<file path="config.mk">
export PLATFORM = ihp-sg13g2
export DESIGN_NAME = pr_write_unit_flat
export DESIGN_NICKNAME = d
export VERILOG_FILES = /design/src/rtl/pr_pkg.sv /design/src/rtl/pr_write_unit_if.sv /design/src/rtl/pr_write_unit_line_coalescer.sv /design/src/rtl/pr_write_unit.sv /design/src/flat_wrapper.sv
export SDC_FILE = /design/constraint.sdc
export NUM_CORES = 1
export LEC_CHECK = 0
export ABC_AREA = 1
export BUFFER_PORTS_ARGS = -buffer_cell sg13g2_buf_1
export CORE_ASPECT_RATIO = 0.7
export CORE_MARGIN = 20
export CORE_UTILIZATION = 51
export CTS_BUF_LIST = sg13g2_buf_4 sg13g2_buf_8
export DETAILED_ROUTE_END_ITERATION = 8
export PLACE_DENSITY = 0.88
export SLEW_MARGIN = 20
export SYNTH_ARGS = -nofsm -noshare
export SYNTH_HDL_FRONTEND = slang
export SYNTH_SLANG_ARGS = --single-unit
</file>
<file path="constraint.sdc">
create_clock -name clk -period 3.6 [get_ports clk]
set_input_delay 0.18 -clock clk [delete_from_list [all_inputs] [get_ports clk]]
set_output_delay 0.18 -clock clk [all_outputs]
set_load 0.02 [all_outputs]
</file>
<file path="src/rtl/pr_pkg.sv">
// Shared types and constants for the PageRank result write unit.
package pr_pkg;

   localparam int LANES = 8;
   localparam logic [2:0] AXI_SIZE_64B = 3'b110;
   localparam int OUT_W = 8;

   typedef enum logic [1:0] {
      IDLE,
      FILL,
      ISSUE
   } state_t;

   typedef struct packed {
      state_t               state;
      logic [OUT_W-1:0]     outstanding;
   } dbg_t;

   // Lane 0 sits in the most significant slot of the line, matching the array layout downstream.
   function automatic logic [2:0] lane_slot(input logic [2:0] lane);
      return 3'd7 - lane;
   endfunction

endpackage

</file>
<file path="src/rtl/pr_write_unit_if.sv">
// AXI write-channel bundle (AW/W/B) between the write unit and memory.
interface pr_write_unit_if #(
   parameter int ADDR_W = 64,
   parameter int LINE_W = 512,
   parameter int ID_W   = 16
);
   // Each channel transfers on the cycle where valid and ready are both high; a raised valid
   // holds its payload stable and stays up until that transfer, independent of the other channels.
   logic [ID_W-1:0]     awid_m;
   logic [ADDR_W-1:0]   awaddr_m;
   logic [7:0]          awlen_m;
   logic [2:0]          awsize_m;
   logic                awvalid_m;
   logic                awready_m;
   logic [ID_W-1:0]     wid_m;
   logic [LINE_W-1:0]   wdata_m;
   logic [LINE_W/8-1:0] wstrb_m;
   logic                wlast_m;
   logic                wvalid_m;
   logic                wready_m;
   logic [ID_W-1:0]     bid_m;
   logic [1:0]          bresp_m;
   logic                bvalid_m;
   logic                bready_m;

   modport master (
      output awid_m, awaddr_m, awlen_m, awsize_m, awvalid_m,
      output wid_m, wdata_m, wstrb_m, wlast_m, wvalid_m,
      output bready_m,
      input  awready_m, wready_m, bid_m, bresp_m, bvalid_m
   );

   modport slave (
      input  awid_m, awaddr_m, awlen_m, awsize_m, awvalid_m,
      input  wid_m, wdata_m, wstrb_m, wlast_m, wvalid_m,
      input  bready_m,
      output awready_m, wready_m, bid_m, bresp_m, bvalid_m
   );
endinterface

</file>
<file path="src/rtl/pr_write_unit_line_coalescer.sv">
// Holds one open 64-byte line: merges values into lanes and accumulates byte strobes.
module line_coalescer
   import pr_pkg::*;
#(
   parameter int ADDR_W = 64,
   parameter int LINE_W = 512,
   parameter int VAL_W  = 64
) (
   input  logic                clk,
   input  logic                reset_n,
   input  logic                load,
   input  logic                clear,
   input  logic [ADDR_W-7:0]   line_in,
   input  logic [2:0]          lane_in,
   input  logic [VAL_W-1:0]    value_in,
   output logic [ADDR_W-1:0]   line_addr,
   output logic [LINE_W-1:0]   data,
   output logic [LINE_W/8-1:0] strb,
   output logic                full,
   output logic                full_on_load
);
   localparam int SB = VAL_W / 8;

   logic [LINE_W/8-1:0] lane_mask;
   int                  slot;

   always_comb begin
      slot      = int'(lane_slot(lane_in));
      lane_mask = '0;
      lane_mask[SB*slot +: SB] = '1;
   end

   assign full         = &strb;
   assign full_on_load = &(strb | lane_mask);

   // A repeated lane simply overwrites its value, so the last write wins.
   always_ff @(posedge clk or negedge reset_n) begin
      if (!reset_n) begin
         line_addr <= '0;
         data      <= '0;
         strb      <= '0;
      end else if (clear) begin
         line_addr <= '0;
         data      <= '0;
         strb      <= '0;
      end else if (load) begin
         line_addr                  <= {line_in, 6'b0};
         data[VAL_W*slot +: VAL_W]  <= value_in;
         strb                       <= strb | lane_mask;
      end
   end

endmodule

</file>
<file path="src/rtl/pr_write_unit.sv">
// Coalesces (index, pagerank) results into 64-byte AXI line writes and tracks their responses.
module pr_write_unit
   import pr_pkg::*;
#(
   parameter int ADDR_W  = 64,
   parameter int LINE_W  = 512,
   parameter int VAL_W   = 64,
   parameter int ID_W    = 16,
   parameter int WR_ID   = 3,
   parameter int MAX_OUT = 4
) (
   input  logic              clk,
   input  logic              reset_n,
   input  logic [ADDR_W-1:0] base_addr,
   input  logic              in_valid,
   output logic              in_ready,
   input  logic [63:0]       in_index,
   input  logic [VAL_W-1:0]  in_value,
   input  logic              flush,
   output logic              done,
   output logic              err,
   output logic [63:0]       lines_written,
   pr_write_unit_if.master   axi,
   output dbg_t              dbg
);
   state_t             state;
   logic [OUT_W-1:0]   outstanding;
   logic               flush_pend;
   logic [ADDR_W-1:0]  addr;
   logic [ADDR_W-1:0]  line_addr;
   logic [LINE_W-1:0]  line_data;
   logic [LINE_W/8-1:0] line_strb;
   logic               full, full_on_load;
   logic               hit, room, flush_req, accept, go_issue;
   logic               aw_ok, w_ok, issue_done, b_fire;
   logic               unused_bits;

   assign addr        = base_addr + ADDR_W'(in_index << 3);
   assign hit         = addr[ADDR_W-1:6] == line_addr[ADDR_W-1:6];
   assign room        = outstanding < OUT_W'(MAX_OUT);
   assign flush_req   = flush | flush_pend;
   assign unused_bits = ^{addr[2:0], axi.bid_m};

   always_comb begin
      in_ready = 1'b0;
      case (state)
         IDLE:    in_ready = reset_n;
         FILL:    in_ready = reset_n && hit && !full && !flush_req;
         default: in_ready = 1'b0;
      endcase
   end

   assign accept     = in_valid && in_ready;
   // A full line, a flush or a result for another line all push the open line out, space permitting.
   assign go_issue   = (state == FILL) && room &&
                       (full || (accept && full_on_load) || flush_req || (in_valid && !hit));
   assign aw_ok      = !axi.awvalid_m || axi.awready_m;
   assign w_ok       = !axi.wvalid_m || axi.wready_m;
   assign issue_done = (state == ISSUE) && aw_ok && w_ok;
   assign b_fire     = axi.bvalid_m;

   line_coalescer #(
      .ADDR_W(ADDR_W),
      .LINE_W(LINE_W),
      .VAL_W (VAL_W)
   ) u_line (
      .clk         (clk),
      .reset_n     (reset_n),
      .load        (accept),
      .clear       (issue_done),
      .line_in     (addr[ADDR_W-1:6]),
      .lane_in     (addr[5:3]),
      .value_in    (in_value),
      .line_addr   (line_addr),
      .data        (line_data),
      .strb        (line_strb),
      .full        (full),
      .full_on_load(full_on_load)
   );

   always_ff @(posedge clk or negedge reset_n) begin
      if (!reset_n) begin
         state         <= IDLE;
         axi.awvalid_m <= 1'b0;
         axi.wvalid_m  <= 1'b0;
         outstanding   <= '0;
         lines_written <= '0;
         err           <= 1'b0;
         done          <= 1'b0;
         flush_pend    <= 1'b0;
      end else begin
         case (state)
            IDLE: if (accept) state <= FILL;
            FILL: if (go_issue) begin
               state         <= ISSUE;
               axi.awvalid_m <= 1'b1;
               axi.wvalid_m  <= 1'b1;
            end
            ISSUE: begin
               if (axi.awvalid_m && axi.awready_m) axi.awvalid_m <= 1'b0;
               if (axi.wvalid_m && axi.wready_m)   axi.wvalid_m  <= 1'b0;
               if (issue_done) state <= IDLE;
            end
            default: state <= IDLE;
         endcase

         outstanding <= outstanding + OUT_W'(issue_done) - OUT_W'(b_fire);
         if (b_fire) begin
            lines_written <= lines_written + 64'd1;
            if (axi.bresp_m != 2'b00) err <= 1'b1;
         end

         if (accept) done <= 1'b0;
         if (state == IDLE && flush_req && outstanding == '0 && !accept) begin
            done       <= 1'b1;
            flush_pend <= 1'b0;
         end else if (flush) begin
            flush_pend <= 1'b1;
         end
      end
   end

   assign axi.awid_m   = ID_W'(WR_ID);
   assign axi.awaddr_m = line_addr;
   assign axi.awlen_m  = 8'd0;
   assign axi.awsize_m = AXI_SIZE_64B;
   assign axi.wid_m    = ID_W'(WR_ID);
   assign axi.wdata_m  = line_data;
   assign axi.wstrb_m  = line_strb;
   assign axi.wlast_m  = 1'b1;
   assign axi.bready_m = 1'b1;
   assign dbg          = '{state: state, outstanding: outstanding};

endmodule
</file>
<file path="src/flat_wrapper.sv">
// flat-port wrapper written by rule: the top's interface ports become plain ports
module pr_write_unit_flat import pr_pkg::*;
#(
   parameter int ADDR_W  = 64,
   parameter int LINE_W  = 512,
   parameter int VAL_W   = 64,
   parameter int ID_W    = 16,
   parameter int WR_ID   = 3,
   parameter int MAX_OUT = 4
)
  (clk, reset_n, base_addr, in_valid, in_ready, in_index, in_value, flush, done, err, lines_written, dbg, axi_awid_m, axi_awaddr_m, axi_awlen_m, axi_awsize_m, axi_awvalid_m, axi_wid_m, axi_wdata_m, axi_wstrb_m, axi_wlast_m, axi_wvalid_m, axi_bready_m, axi_awready_m, axi_wready_m, axi_bid_m, axi_bresp_m, axi_bvalid_m);
  pr_write_unit_if #(.ADDR_W(ADDR_W), .LINE_W(LINE_W), .ID_W(ID_W)) axi_i ();
  input  logic clk;
  input  logic reset_n;
  input  logic [ADDR_W-1:0] base_addr;
  input  logic in_valid;
  output logic in_ready;
  input  logic [63:0] in_index;
  input  logic [VAL_W-1:0] in_value;
  input  logic flush;
  output logic done;
  output logic err;
  output logic [63:0] lines_written;
  output dbg_t dbg;
  output wire logic [$bits(axi_i.awid_m)-1:0] axi_awid_m;
  output wire logic [$bits(axi_i.awaddr_m)-1:0] axi_awaddr_m;
  output wire logic [$bits(axi_i.awlen_m)-1:0] axi_awlen_m;
  output wire logic [$bits(axi_i.awsize_m)-1:0] axi_awsize_m;
  output wire logic [$bits(axi_i.awvalid_m)-1:0] axi_awvalid_m;
  output wire logic [$bits(axi_i.wid_m)-1:0] axi_wid_m;
  output wire logic [$bits(axi_i.wdata_m)-1:0] axi_wdata_m;
  output wire logic [$bits(axi_i.wstrb_m)-1:0] axi_wstrb_m;
  output wire logic [$bits(axi_i.wlast_m)-1:0] axi_wlast_m;
  output wire logic [$bits(axi_i.wvalid_m)-1:0] axi_wvalid_m;
  output wire logic [$bits(axi_i.bready_m)-1:0] axi_bready_m;
  input wire logic [$bits(axi_i.awready_m)-1:0] axi_awready_m;
  input wire logic [$bits(axi_i.wready_m)-1:0] axi_wready_m;
  input wire logic [$bits(axi_i.bid_m)-1:0] axi_bid_m;
  input wire logic [$bits(axi_i.bresp_m)-1:0] axi_bresp_m;
  input wire logic [$bits(axi_i.bvalid_m)-1:0] axi_bvalid_m;
  assign axi_awid_m = axi_i.awid_m;
  assign axi_awaddr_m = axi_i.awaddr_m;
  assign axi_awlen_m = axi_i.awlen_m;
  assign axi_awsize_m = axi_i.awsize_m;
  assign axi_awvalid_m = axi_i.awvalid_m;
  assign axi_wid_m = axi_i.wid_m;
  assign axi_wdata_m = axi_i.wdata_m;
  assign axi_wstrb_m = axi_i.wstrb_m;
  assign axi_wlast_m = axi_i.wlast_m;
  assign axi_wvalid_m = axi_i.wvalid_m;
  assign axi_bready_m = axi_i.bready_m;
  assign axi_i.awready_m = axi_awready_m;
  assign axi_i.wready_m = axi_wready_m;
  assign axi_i.bid_m = axi_bid_m;
  assign axi_i.bresp_m = axi_bresp_m;
  assign axi_i.bvalid_m = axi_bvalid_m;
  pr_write_unit #(.ADDR_W(ADDR_W), .LINE_W(LINE_W), .VAL_W(VAL_W), .ID_W(ID_W), .WR_ID(WR_ID), .MAX_OUT(MAX_OUT)) u_core (.clk(clk), .reset_n(reset_n), .base_addr(base_addr), .in_valid(in_valid), .in_ready(in_ready), .in_index(in_index), .in_value(in_value), .flush(flush), .done(done), .err(err), .lines_written(lines_written), .axi(axi_i), .dbg(dbg));
endmodule
</file>
# Yosys cells after proc, flatten, opt, wreduce, memory -nomap -nowiden

Cells that the tools add are included.

Bits in registers: 719
Bits in latches: 0
Memory bits (writable): 0
Memory bits (read-only): 0
Memories kept: 0

Add/sub/neg operators: 7
$mul: 0
Divide/modulo/power cells: 0
Magnitude comparators: 1
Equal/unequal tests: 8
Shift operators: 4
Multiplexer cells: 21
Bitwise logic cells: 3
Reductions and logical operators: 39

Operator list:

| kind                        | number |
|---|---|
| $mux W512                   | 2 |
| $bwmux W512                 | 1 |
| $shift A64 B33 Y512 const A | 1 |
| $shiftx A64 B33 Y512        | 1 |
| $mux W64                    | 4 |
| $reduce_and A64 Y1          | 2 |
| $add A64 B1 Y64 const B     | 1 |
| $add A64 B64 Y64            | 1 |
| $and A64 B64 Y64            | 1 |
| $or A64 B64 Y64             | 1 |
| $shift A8 B33 Y64 const A   | 1 |
| $shiftx A8 B33 Y64 const A  | 1 |
| $eq A58 B58 Y1              | 1 |
| $neg A6 Y33                 | 1 |
| $neg A9 Y33                 | 1 |
| $logic_and A1 B1 Y1         | 15 |
| $reduce_bool A2 Y1          | 5 |
| $reduce_and A3 Y1           | 3 |
| $add A8 B1 Y8               | 1 |
| $logic_not A8 Y1            | 1 |
| $lt A8 B3 Y1 const B        | 1 |
| $sub A8 B1 Y8               | 1 |
| $mux W1                     | 7 |
| $logic_not A1 Y1            | 6 |
| 12 further kinds            | 23 |

# Logic depth before layout (Yosys ltp)

Gate-level depths: netlist of the first run.

Depth in word-level cells: 14
Gate-level depth with buffers: 60
Depth with buffers taken out: 56

# Modules after synthesis

A second synthesis of the first run with hierarchy kept.

Cell total of the unflattened synthesis: 3994
Area, all modules: 63444.1 µm²

By module, submodules not included:

| module         | times used | cells an instance | area each (µm²) | sequential area each (µm²) |
|---|---|---|---|---|
| line_coalescer | 1          | 2721              | 49026.9         | 31058.9 |
| pr_write_unit  | 1          | 1273              | 14417.2         | 3870.1 |

# Worst setup path after synthesis of the first run

No wires, ideal clock.

Kind: input-to-reg
From: input port base_addr[3]
To: register u_core.u_line.data[250]
Arrival time: 3351 ps
Data required time: 3482 ps
Path slack: 131 ps
Cell stages on the path: 54
Cell sequence: nand2_2 -> inv_2 -> nor2b_2 -> nand2_2 -> nand2_2 -> nand2_2 -> nand2_2 -> nand2_2 -> nand2_2 -> nand2_2 -> nand2_2 -> nand2_2 -> nand2_2 -> nand2_2 -> nand2_2 -> nand2_2 -> nand2_2 -> nand3_1 -> [... 18 more ...] -> o21ai_1 -> xnor2_1 -> xnor2_1 -> nand3_1 -> nor3_2 -> nand2_2 -> nor2_2 -> nand3_1 -> nand2_2 -> and2_1 -> buf_8 -> nand3_1 -> buf_4 -> nand2_2 -> buf_16 -> buf_16 -> nand2_2 -> nand2_2

Word-level cells in the longest chain between the ends: 8
Elaborated cells between the ends (all ways): 15

RTL lines:

| what                             | RTL line                           | text |
|---|---|---|
| from (decl)                      | flat_wrapper.sv:15                 | `input logic [ADDR_W-1:0] base_addr;` |
| $add A64 B64 Y64                 | pr_write_unit.sv:38                | `assign addr = base_addr + ADDR_W'(in_index << 3);` |
| $eq A58 B58 Y1                   | pr_write_unit.sv:39                | `assign hit = addr[ADDR_W-1:6] == line_addr[ADDR_W-1:6];` |
| $logic_and A1 B1 Y1 (3 in a row) | pr_write_unit.sv:48                | `FILL: in_ready = reset_n && hit && !full && !flush_req;` |
| $pmux W1 S2                      | pr_write_unit.sv:46                | `case (state)` |
| via in_ready                     | flat_wrapper.sv:17                 | `output logic in_ready;` |
| $logic_and A1 B1 Y1              | pr_write_unit.sv:53                | `assign accept = in_valid && in_ready;` |
| $reduce_bool A2 Y1 (no line)     | --                                 |  |
| to (signal, indexed assignment)  | pr_write_unit_line_coalescer.sv:48 | `data[VAL_W*slot +: VAL_W] <= value_in;` |
| to (decl)                        | pr_write_unit_line_coalescer.sv:17 | `output logic [LINE_W-1:0] data,` |

The timed path passes the listed nets, and every way through them passes these cells. The select of a mux whose other input is x is not followed.
A chain may end at the register's enable or synchronous reset.

# Final worst setup path of the first run

From: input port base_addr[5]
To: register u_core.u_line.line_addr[60]

Word-level cells in the longest chain between the ends: 8
Elaborated cells between the ends (all ways): 10

RTL lines:

| what                             | RTL line                           | text |
|---|---|---|
| $add A64 B64 Y64 *               | pr_write_unit.sv:38                |  |
| $eq A58 B58 Y1                   | pr_write_unit.sv:39                |  |
| $logic_and A1 B1 Y1 (3 in a row) | pr_write_unit.sv:48                |  |
| $pmux W1 S2                      | pr_write_unit.sv:46                |  |
| $logic_and A1 B1 Y1              | pr_write_unit.sv:53                |  |
| $reduce_bool A2 Y1 (no line)     | --                                 |  |
| to (signal assigned)             | pr_write_unit_line_coalescer.sv:47 | `line_addr <= {line_in, 6'b0};` |
| to (decl)                        | pr_write_unit_line_coalescer.sv:16 | `output logic [ADDR_W-1:0] line_addr,` |

Every way passes the cells marked *; elsewhere a longest branch is shown, timed or not. The select of a mux whose other input is x is not followed.

==> impl_metrics.csv, run 1 <==
group,metric,value,unit
critical_path,required,3.85,ns
logic_synthesis,synth_top_cell_by_area,"dfrbpq_1",
place,dpl_cell_area,80300,um2
timing,slew_headroom,0.695,
drt,drt-initial-drc-count,4374,
timing,worst_pin_slew,0.764,ns
timing,final_hold_viol_count,0,
drt,vias,42300,
timing,fin_skew,0.0429,ns
critical_path,cp_common_cell,"nand2_2",
logic_synthesis,synth_comb_area_leader,"simple AND/OR/NAND/NOR gates",
timing,drv_fanout,1,
floorplanning,initial_utilization,0.517,
logic_synthesis,synth_xor_xnor_area_share,0.0359,
timing,max_freq,241,MHz
global_route,groute.layer.metal2.usage,0.392,
drt,ant_nets,0,
global_route,overflow,0,
power,leakagePower,3.63,uW
run_status,violations,"fanout limit, setup timing",
timing,timing.final.crit_share,1.15,
logic_synthesis,synthMuxAreaShare,0,
critical_path,worst_path_largest_cell_delay,0.16,ns
critical_path,end_kind,"flip-flop",
drt,totalWireLength,242000,um
finish,layout-drive-gt1-share,0.208,
finish,antennaDiodeCount,0,
power,ir_drop,0.00923,V
drt,drtPass1Iterations,5,
finish,final_nets,6424,
cts,cts_buffers,107,
critical_path,slowest_stage,"xor2_1",
global_route,use_metal4,0.0334,
place,place_ws,-1.26,ns
floorplanning,placementRows,81,
cts,cts_tree,"done",
power,switching_share,0.305,
finish,postLayoutCellArea,92100,um2
power,combPwrFrac,0.280,
logic_synthesis,synth_top_cell_area_share,0.499,
logic_synthesis,yosysWarnings,1,
place,dp_hpwl,174000,um
timing,finalSetupViolations,641,
floorplanning,core,135000,um2
cts,clockRootBuffer,"buf_8",
critical_path,arrival,4.40,ns
drt,drc,0,
critical_path,critPathCapture,"u_core.u_line.line_addr[60]$_DFFE_PN0P_",
worst_hold_path,worstHoldPathCells,3,
worst_hold_path,hold_path.class,"in2reg",
power,p_sw,8300,uW
global_route,grt_usage,0.165,
cts,cts.path.max_buffers,3,
logic_synthesis,synth_area,69900,um2
global_route,use_metal3,0.250,
power,cellPowerDensity,296,nW/um2
power,clkPwrFrac,0.164,
logic_synthesis,yosys.area_share.simple,0.333,
critical_path,r2r_start,"u_core.u_line.line_addr[7]$_DFFE_PN0P_",
cts,htree_levels,4,
global_route,top_usage_layer,"Metal2",
drt,wl_per_cell,39.0,um
critical_path,rr_endpoint,"u_core.u_line.data[507]$_DFFE_PN0P_",
logic_synthesis,syn_inst,4568,
floorplanning,die_h,350,um
logic_synthesis,synth_cell_type_count,37,
worst_hold_path,hold_path.startpoint,"axi_bresp_m[1]",
run,maxCapViolCount,0,
critical_path,startpoint,"base_addr[5]",
logic_synthesis,synth_area_leaders,"dfrbpq_1 50%, nand2_1 10%, nand3_1 7.6%",
critical_path,worstSetupPathType,"in2reg",
logic_synthesis,synth_flop_cell,"dfrbpq_1",
critical_path,start_kind,"input port",
place,gp_congestion,0.621,
power,power_frac_seq,0.556,
cts,clock-sinks,713,
timing,min_period,4.15,ns
global_route,grt_pass1_vias,38800,
critical_path,rrSetupSlack,-0.15,ns
floorplanning,die_area,169000,um2
cts,cts.clk_slew.worst_paths,0.04,ns
timing,fin_ws,-0.547,ns
global_route,grt_pass1_wl,320000,um
critical_path,worstPathMaxFanout,3,
timing,drv_slew,0,
logic_synthesis,avgSynthCellArea,15.3,um2
floorplanning,pin_count,981,
floorplanning,die_w,483,um
timing,rsz0062_at_grt,"yes",
global_route,antenna_found_initial,1,
critical_path,r2r_cells,35,
drt,viasPerCell,6.80,
logic_synthesis,yosysSeqAreaShare,0.499,
power,internal-power,18900,uW
global_route,grt_max_degree,17,
floorplanning,n_tap_cell,0,
cts,clk_latency,0.43,ns
place,port_buffers,907,
logic_synthesis,synth_compound_area_frac,0.0315,
run_status,status,"complete, but fails checks",
logic_synthesis,synth_seq_cells,713,
finish,synthToLayoutAreaGrowth,31.7,%
how the worst min path moves through the flow:
stage	to	slack (ns)
after floorplan	u_core.axi.awvalid_m$_DFFE_PN0P_	0.28
after global placement	u_core.err$_DFFE_PN0P_	0.27
after detailed placement	u_core.u_line.data[297]$_DFFE_PN0P_	0.28
after CTS	u_core.flush_pend$_DFFE_PN0P_	0.007
after global routing	u_core.u_line.data[121]$_DFFE_PN0P_	-0.01
final	u_core.err$_DFFE_PN0P_	0.05
state kept, by name, summed over array words and instances, names as in the netlist, 2 cells and up:
| register | cells |
|---|---|
| u_core.state | 2 |
| u_core.u_line.strb | 64 |
| u_core.lines_written | 64 |
| u_core.u_line.line_addr | 58 |
| u_core.u_line.data | 512 |
| u_core.outstanding | 8 |
synth_stat cells (36+ instances only):
master and instances:
a21oi_1 139, nor3_1 370, buf_1 217, dfrbpq_1 713, nand3_1 582, o21ai_1 83
buf_16 42, nor2_1 267, buf_4 36, inv_1 351, nand2_2 366, xnor2_1 147
nor2b_1 53, nand2_1 994
routing by layer:
metal	up-vias	routed length, um
Metal5	-	2080
Metal1	18400	-
Metal3	3645	97500
Metal4	203	33800
Metal2	20000	109000
critical path, delay by kind of cell:
| family | cells | cell delay [ns] |
|---|---|---|
| buffers and inverters | 22 | 1.64 |
| AO/OA/AOI/OAI | 2 | 0.18 |
| XOR/XNOR | 1 | 0.16 |
| AND/OR/NAND/NOR | 40 | 2.27 |
placed cells by master (no fill, tap or decap), types with 184 or more instances in the layout:
master	count
nand2_1	607
buf_1	1478
nor3_1	368
nand2_2	753
buf_8	219
inv_1	354
buf_16	184
dfrbpq_1	713
nand3_1	582
nor2_1	262
cell type report:
class                           instances  area [um2]
Fill cell                            5536       43200
Clock buffer                          113        2670
Clock inverter                          5        30.8
Tie cell                               51         370
Sequential cell                       713       34900
Timing Repair Buffer                 1838       22400
Inverter                              357        2070
Multi-Input combinational cell       3139       29700
per-stage QoR:
stage                     hold slack, ns  instances  setup TNS, ns   util  total power (uW)
after detailed placement           0.282       5966        -540.10  0.593             21700
after floorplan                    0.277       4617              0      -             18600
after global placement             0.274       5963        -414.75  0.593             21500
after CTS                        0.00710       6155        -113.23  0.651             26300
after global routing            -0.00970       6216        -391.96  0.681             28000
final                             0.0537       6216        -266.74  0.681             27300
timing repair:
| item | in CTS | in global routing |
|---|---|---|
| endpoints found under the setup margin | 638 | 645 |
| hold endpoints to repair | 1 | 2 |
| hold buffers | 1 | 2 |
| setup buffers | 74 | 78 |
| resized for setup | 512 | 431 |
| pin swaps | 116 | 124 |
cell families (layout without fill, tap and decap cells):
group	after synthesis	in the layout
DFF	713	713
other	2	51
xor gates and xnor gates	173	173
buffers and inverters	714	2313
and+or+nand+nor	2730	2730
AOI/OAI and AO/OA	236	236
power by group through the flow:
stage               sequential, uW  clock, uW  combinational [uW]
finish                       15200       4460                7640
global route                 15300       4650                8110
CTS                          15000       4300                6980
detailed placement           15100          0                6620
global placement             15100          0                6400
floorplan                    16000          0                2600
(Power assumes the default switching activity.)
==> inputs of run 2 (changes only) <==
--- a/config.mk
+++ b/config.mk
@@ -5,7 +5,7 @@
 export SDC_FILE = /design/constraint.sdc
 export NUM_CORES = 1
 export LEC_CHECK = 0
-export ABC_AREA = 1
+export ABC_AREA = 0
 export BUFFER_PORTS_ARGS = -buffer_cell sg13g2_buf_1
 export CORE_ASPECT_RATIO = 0.7
 export CORE_MARGIN = 20
==> run 2 against run 1 <==
The run ends with fanout limit unresolved. Area after synthesis is 2.0% higher. Wire length is 9.5% lower. Synthesized cell count is 4.8% lower. Utilization is 7.7 points lower. Clock power is 1% lower. Design area is 9.2% lower. Fmax is 18% higher. Count of clock-buffer cells in the layout is 1 higher. Sequential power is 8% higher. First-iteration DRC count is 22% lower. Combinational power is 24% higher. Critical path type is now reg2reg. Largest cell class unchanged. Highest routed layer unchanged.
==> impl_metrics.csv, run 2 <==
group,metric,value,unit
run_status,status,"complete, but fails checks",
run_status,violations,"fanout limit",
power,cellPowerDensity,363,nW/um2
floorplanning,die_area,172000,um2
timing,worst_pin_slew,0.664,ns
worst_hold_path,worstHoldPathCells,3,
drt,metal3WireLength,101000,um
floorplanning,die_w,487,um
cts,cts_buffers,107,
critical_path,r2r_cells,17,
drt,wl_per_cell,39.4,um
drt,highest_layer,"Metal5",
place,dp_hpwl,176000,um
drt,totalWireLength,219000,um
place,dp.cells,5423,
logic_synthesis,synth_flop_cell,"dfrbpq_1",
drt,drtPass1Iterations,5,
drt,drc,0,
critical_path,worstSetupPathType,"reg2reg",
logic_synthesis,avgSynthCellArea,16.4,um2
floorplanning,placementRows,82,
cts,clockRootBuffer,"buf_8",
place,port_buffers,907,
drt,drt-initial-drc-count,3430,
finish,antennaDiodeCount,0,
critical_path,r2r_start,"u_core.lines_written[0]$_DFFE_PN0P_",
finish,largest_reg_flops,512,
finish,final_common_cell,"buf_1",
global_route,grt_pass1_vias,36500,
logic_synthesis,yosysWarnings,1,
drt,ant_nets,0,
finish,layout-drive-gt1-share,0.0577,
run,maxCapViolCount,0,
floorplanning,core,139000,um2
cts,cts.clk_slew.worst_paths,0.03,ns
global_route,grt_usage,0.157,
floorplanning,initial_utilization,0.515,
timing,finalSetupViolations,0,
global_route,grt_pass1_wl,310000,um
global_route,overflow,0,
floorplanning,n_tap_cell,0,
worst_hold_path,hold_path.startpoint,"flush",
worst_hold_path,hold_end,"u_core.flush_pend$_DFFE_PN0P_",
logic_synthesis,synth_most_common_cell,"dfrbpq_1",
finish,fillCellCount,6655,
finish,reg.largest.list,"u_core.u_line.data: 512 flops, u_core.lines_written: 64 flops, u_core.u_line.strb: 64 flops",
finish,mostFrequentLayoutCells,"1415 x buf_1, 713 x dfrbpq_1, 379 x and2_1",
floorplanning,die_h,353,um
logic_synthesis,synth_seq_cells,713,
drt,viasPerCell,6.90,
cts,htree_levels,4,
logic_synthesis,synth_area,71400,um2
worst_hold_path,hold_path.class,"in2reg",
finish,final_nets,5778,
logic_synthesis,synth_top_cell_by_area,"dfrbpq_1",
timing,fin_skew,0.0379,ns
logic_synthesis,synth_top_cell_area_share,0.490,
finish,top_register,"u_core.u_line.data",
logic_synthesis,synthTopCellsByCount,"713 x dfrbpq_1, 407 x buf_1, 380 x and2_1",
timing,drv_slew,0,
timing,slew_headroom,0.735,
timing,final_hold_viol_count,0,
power,ir_drop,0.00990,V
logic_synthesis,syn_inst,4349,
timing,min_period,3.51,ns
global_route,antenna_found_initial,0,
critical_path,arrival,3.78,ns
timing,drv_fanout,1,
critical_path,rrSetupSlack,0.09,ns
drt,drt-metal2-wl,98000,um
timing,timing.final.crit_share,0.975,
timing,max_freq,285,MHz
cts,clock-sinks,713,
logic_synthesis,yosysSeqAreaShare,0.490,
critical_path,required,3.87,ns
critical_path,end_kind,"flip-flop",
global_route,grt_max_degree,17,
finish,synthToLayoutAreaGrowth,17.2,%
critical_path,worstPathMaxFanout,5,
drt,vias,38400,
cts,cts_tree,"done",
power,p_total,30300,uW
logic_synthesis,synth_cell_type_count,35,
critical_path,rr_endpoint,"u_core.lines_written[63]$_DFFE_PN0P_",
critical_path,start_kind,"flip-flop",
timing,hold_ws,0.0658,ns
drt,routed-wl-metal4,16800,um
floorplanning,pin_count,981,
logic_synthesis,synth_area_leaders,"dfrbpq_1 49%, mux2_1 7.6%, and2_1 4.8%",
place,gp_congestion,0.623,
cts,cts.path.max_buffers,3,
finish,finalNonFillerCells,5568,
cts,clk_latency,0.41,ns
power,leakagePower,4.05,uW
[run 2: cell count changes after synthesis, sizes merged, moves of 49 or more]
cell / previous run / this run
xor2: 26 / 75
and2: 15 / 380
nand2: 1360 / 366
buf: 357 / 556
nand3: 582 / 374
o21ai: 83 / 374
inv: 357 / 184
mux2: 0 / 297
nor3: 371 / 84
a21oi: 139 / 225
nor2: 272 / 136
[run 2: final cells by class]
class,instances,area (um2),share of cell area
multi-input cells,2894,30600,0.366
flip-flops and latches,713,34900,0.418
repair buffers,1610,14000,0.167
clock buffers,114,2690,0.0322
tie cells,51,370,0.00443
inverters,184,1000,0.0120
clock inverters,2,14.5,0.000174
[run 2: power by group]
part	total [uW]	internal [uW]	switching [uW]
clock network	4410	2330	2070
logic	9510	3530	5970
registers	16400	14900	1560
[run 2: worst max path at each step]
stage | startpoint | end | slack (ns) | depth (start not counted)
after floorplan | u_core.lines_written[0]$_DFFE_PN0P_ | u_core.lines_written[63]$_DFFE_PN0P_ | 0.32 | 20
after global placement | base_addr[21] | u_core.u_line.data[264]$_DFFE_PN0P_ | -0.04 | 23
after detailed placement | base_addr[46] | u_core.u_line.line_addr[13]$_DFFE_PN0P_ | -0.24 | 22
after CTS | in_index[3] | in_ready | -0.01 | 22
after global routing | in_index[18] | in_ready | -0.07 | 25
final | u_core.lines_written[0]$_DFFE_PN0P_ | u_core.lines_written[63]$_DFFE_PN0P_ | 0.09 | 17
[run 2: metal layers]
| metal | track usage | vias up |
|---|---|---|
| Metal1 | - | 17500 |
| Metal2 | 0.354 | 18300 |
| Metal3 | 0.263 | 2450 |
| Metal4 | 0.0129 | 173 |
| Metal5 | 0.00707 | - |
[run 2: logic make-up after synthesis]
family,synth area share
xor gates and xnor gates,0.0533
muxes,0.0755
and+or+nand+nor,0.200
buffers and inverters,0.0822
DFF,0.490
other,0.000203
AOI/OAI and AO/OA,0.0990
[run 2: repair_timing]
| item | in CTS | in global routing |
|---|---|---|
| hold buffers | 5 | 4 |
| gates resized for setup | 0 | 14 |
| hold endpoints to repair | 4 | 6 |
| endpoints found under the setup margin | 2 | 11 |
| pin swaps | 2 | 19 |
| setup buffers | 3 | 17 |
[run 2: metrics by stage]
| step | area (um2) | worst slack [ns] | TNS, ns | utilization |
|---|---|---|---|---|
| finish | 83600 | 0.0915 | 0 | 0.604 |
| global route | 83600 | -0.0699 | -0.119 | 0.604 |
| CTS | 83300 | -0.0147 | -0.0147 | 0.602 |
| detailed placement | 80500 | -0.236 | -40.58 | 0.581 |
| global placement | 80500 | -0.0410 | -0.882 | 0.581 |
| floorplan | 71700 | 0.317 | 0 | - |
[run 2: critical path: stages, from the launching register on]
cell      delay [ns]
dfrbpq_1        0.24
and4_1          0.25
and4_1          0.26
nand4_1         0.13
buf_4           0.12
nor4_2          0.17
and4_1          0.25
nand4_1         0.22
nor4_2          0.22
and4_1          0.25
nand4_1         0.14
buf_2           0.14
nor4_2          0.14
and2_1          0.19
nand4_1         0.21
nor3_2          0.16
nand3_1         0.15
xnor2_1         0.12
==> inputs of run 3 (changes only) <==
--- a/config.mk
+++ b/config.mk
@@ -13,6 +13,7 @@
 export CTS_BUF_LIST = sg13g2_buf_4 sg13g2_buf_8
 export DETAILED_ROUTE_END_ITERATION = 8
 export PLACE_DENSITY = 0.88
+export REMOVE_ABC_BUFFERS = 1
 export SLEW_MARGIN = 20
 export SYNTH_ARGS = -nofsm -noshare
 export SYNTH_HDL_FRONTEND = slang
==> run 3 against run 2 <==
The flow finishes with violations (fanout limit, setup timing). Design area increased by 0.62%. Hold slack better by 0.0082 ns. Via count fell by 0.53%. Setup slack got worse by 0.12 ns. First-iteration DRC count is 0.99% lower. Count of clock-buffer cells in the layout unchanged. Critical path type is now in2out. Largest power group unchanged.
==> impl_metrics.csv, run 3 (synthesized netlist as in run 2, its figures left out) <==
group,metric,value,unit
finish,ff_latch_area,34900,um2
cts,cts_buffers,107,
critical_path,start_kind,"input port",
finish,layout-drive-gt1-share,0.0633,
timing,slew_headroom,0.698,
cts,cts_tree,"done",
finish,top_register,"u_core.u_line.data",
floorplanning,die_h,353,um
finish,fillCellCount,6653,
critical_path,required,3.42,ns
drt,ant_nets,0,
floorplanning,die_area,172000,um2
critical_path,arrival,3.45,ns
power,leakagePower,4.02,uW
floorplanning,die_w,487,um
finish,mostFrequentLayoutCells,"1415 x buf_1, 711 x dfrbpq_1, 380 x and2_1",
cts,clock-sinks,713,
power,internal-power,20700,uW
place,port_buffers,907,
timing,final_hold_viol_count,0,
run_status,status,"complete, but fails checks",
critical_path,worstPathMaxFanout,8,
power,combPwrFrac,0.313,
drt,drc,0,
drt,wl_per_cell,39.8,um
drt,vias,38200,
place,gp_congestion,0.661,
drt,drt-initial-drc-count,3396,
timing,drv_fanout,1,
timing,finalSetupViolations,5,
timing,fin_ws,-0.0323,ns
power,clkPwrFrac,0.145,
critical_path,end_kind,"primary output",
cts,clk_latency,0.42,ns
cts,cts.path.max_buffers,3,
floorplanning,core,139000,um2
timing,drv_slew,0,
power,cellPowerDensity,361,nW/um2
drt,viasPerCell,6.80,
cts,clockRootBuffer,"buf_8",
finish,reg.largest.list,"u_core.u_line.data: 512 flops, u_core.lines_written: 64 flops, u_core.u_line.strb: 64 flops",
power,switching_share,0.318,
finish,multi_input_area,30700,um2
timing,fin_skew,0.0384,ns
finish,final_common_cell,"buf_1",
timing,min_period,3.63,ns
floorplanning,n_tap_cell,0,
run,maxCapViolCount,0,
timing,rsz0062_at_grt,"yes",
place,place_ws,-0.290,ns
timing,timing.final.crit_share,1.01,
run_status,violations,"fanout limit, setup timing",
place,dp_hpwl,179000,um
global_route,grt_pass1_wl,310000,um
finish,final_nets,5831,
floorplanning,placementRows,82,
global_route,overflow,0,
floorplanning,initial_utilization,0.515,
cts,cts.clk_slew.worst_paths,0.03,ns
floorplanning,pin_count,981,
critical_path,worstSetupPathType,"in2out",
finish,largest_reg_flops,512,
power,p_sw,9680,uW
drt,drtPass1Iterations,7,
global_route,grt_pass1_vias,37100,
timing,worst_pin_slew,0.757,ns
finish,synthToLayoutAreaGrowth,17.9,%
global_route,grt_usage,0.158,
global_route,antenna_found_initial,5,
timing,max_freq,275,MHz
global_route,grt_max_degree,17,
worst_hold_path,hold_path.class,"in2reg",
power,ir_drop,0.00827,V
cts,htree_levels,4,
timing,hold_ws,0.0739,ns
drt,totalWireLength,224000,um
power,power_frac_seq,0.542,
run 3: changes by cell type in the layout (fill, tap and decap cells not counted), moves of 2 or more:
cell,previous run,this run
dfrbpq_1,713,711
buf_16,14,10
a21oi_1,223,221
buf_8,196,188
dfrbpq_2,0,2
a21oi_2,2,4
dlygate4sd3_1,9,34
nor4_1,29,24
buf_4,36,44
buf_2,54,86
nor4_2,8,13
run 3: routing by layer:
metal | GRT usage | share of wire | wire length [um]
Metal5 | 0.00512 | 0.012 | 2770
Metal4 | 0.00738 | 0.067 | 15000
Metal3 | 0.281 | 0.48 | 108000
Metal2 | 0.344 | 0.44 | 98300
run 3: path summary, 6_finish.rpt:
kind,from,end,slack [ns],cells past startpoint
setup / recovery,base_addr[5],in_ready,-0.03,25
hold / removal,in_value[41],u_core.u_line.data[169]$_DFFE_PN0P_,0.07,3
setup reg to reg,u_core.lines_written[0]$_DFFE_PN0P_,u_core.lines_written[63]$_DFFE_PN0P_,0.10,17
hold reg to reg,u_core.u_line.data[31]$_DFFE_PN0P_,u_core.u_line.data[31]$_DFFE_PN0P_,0.29,2
max in group asynchronous,reset_n,u_core.lines_written[17]$_DFFE_PN0P_,1.39,9
min in group asynchronous,reset_n,u_core.u_line.data[277]$_DFFE_PN0P_,0.55,3
run 3: layout make-up:
type / count / share of cell area
repair buffers: 1663 / 0.172
inverters: 184 / 0.0119
clock inverters: 3 / 0.000216
flip-flops and latches: 713 / 0.415
tie cells: 51 / 0.00440
multi-input cells: 2894 / 0.364
diodes: 1 / 0.0000647
clock buffers: 114 / 0.0320
run 3: critical path: stages:
cell and delay, ns:
buf_1 0.09, buf_2 0.10, nor3_1 0.11, a221oi_1 0.10, nand3_1 0.07, buf_4 0.10
o21ai_1 0.06, buf_2 0.09, a221oi_1 0.15, buf_2 0.16, buf_4 0.14, a21o_1 0.18
buf_1 0.12, nand3_1 0.13, a21oi_1 0.23, nand4_1 0.13, nor4_1 0.25, and4_2 0.28
nand2_2 0.08, o21ai_1 0.16, buf_8 0.12, buf_4 0.10, buf_8 0.09, and2_1 0.09
buf_4 0.11
run 3: what timing repair did:
item	in CTS	in global routing
endpoints found under the hold margin	7	53
setup buffers	4	15
hold buffers	8	26
gates cloned	0	0
setup endpoints to repair	2	13
pin swaps	6	18
gates resized for setup	5	20
run 3: per-stage QoR:
stage / area, um2 / power (uW) / setup TNS [ns] / std cells / util
finish: 84100 / 30400 / -0.0553 / 5623 / 0.607
global route: 84100 / 31300 / -0.271 / 5623 / 0.607
CTS: 83400 / 30000 / 0 / 5582 / 0.602
detailed placement: 80600 / 25600 / -51.53 / 5453 / 0.582
global placement: 80500 / 25300 / -19.64 / 5451 / 0.581
floorplan: 66800 / 20800 / -4521.89 / 3842 / -
run 3: power groups by stage:
stage | sequential [uW] | combinational [uW] | clock, uW
final | 16500 | 9530 | 4410
after global routing | 16600 | 10100 | 4610
after CTS | 16400 | 9320 | 4320
after detailed placement | 16400 | 9240 | 0
after global placement | 16300 | 8930 | 0
after floorplan | 17300 | 3530 | 0
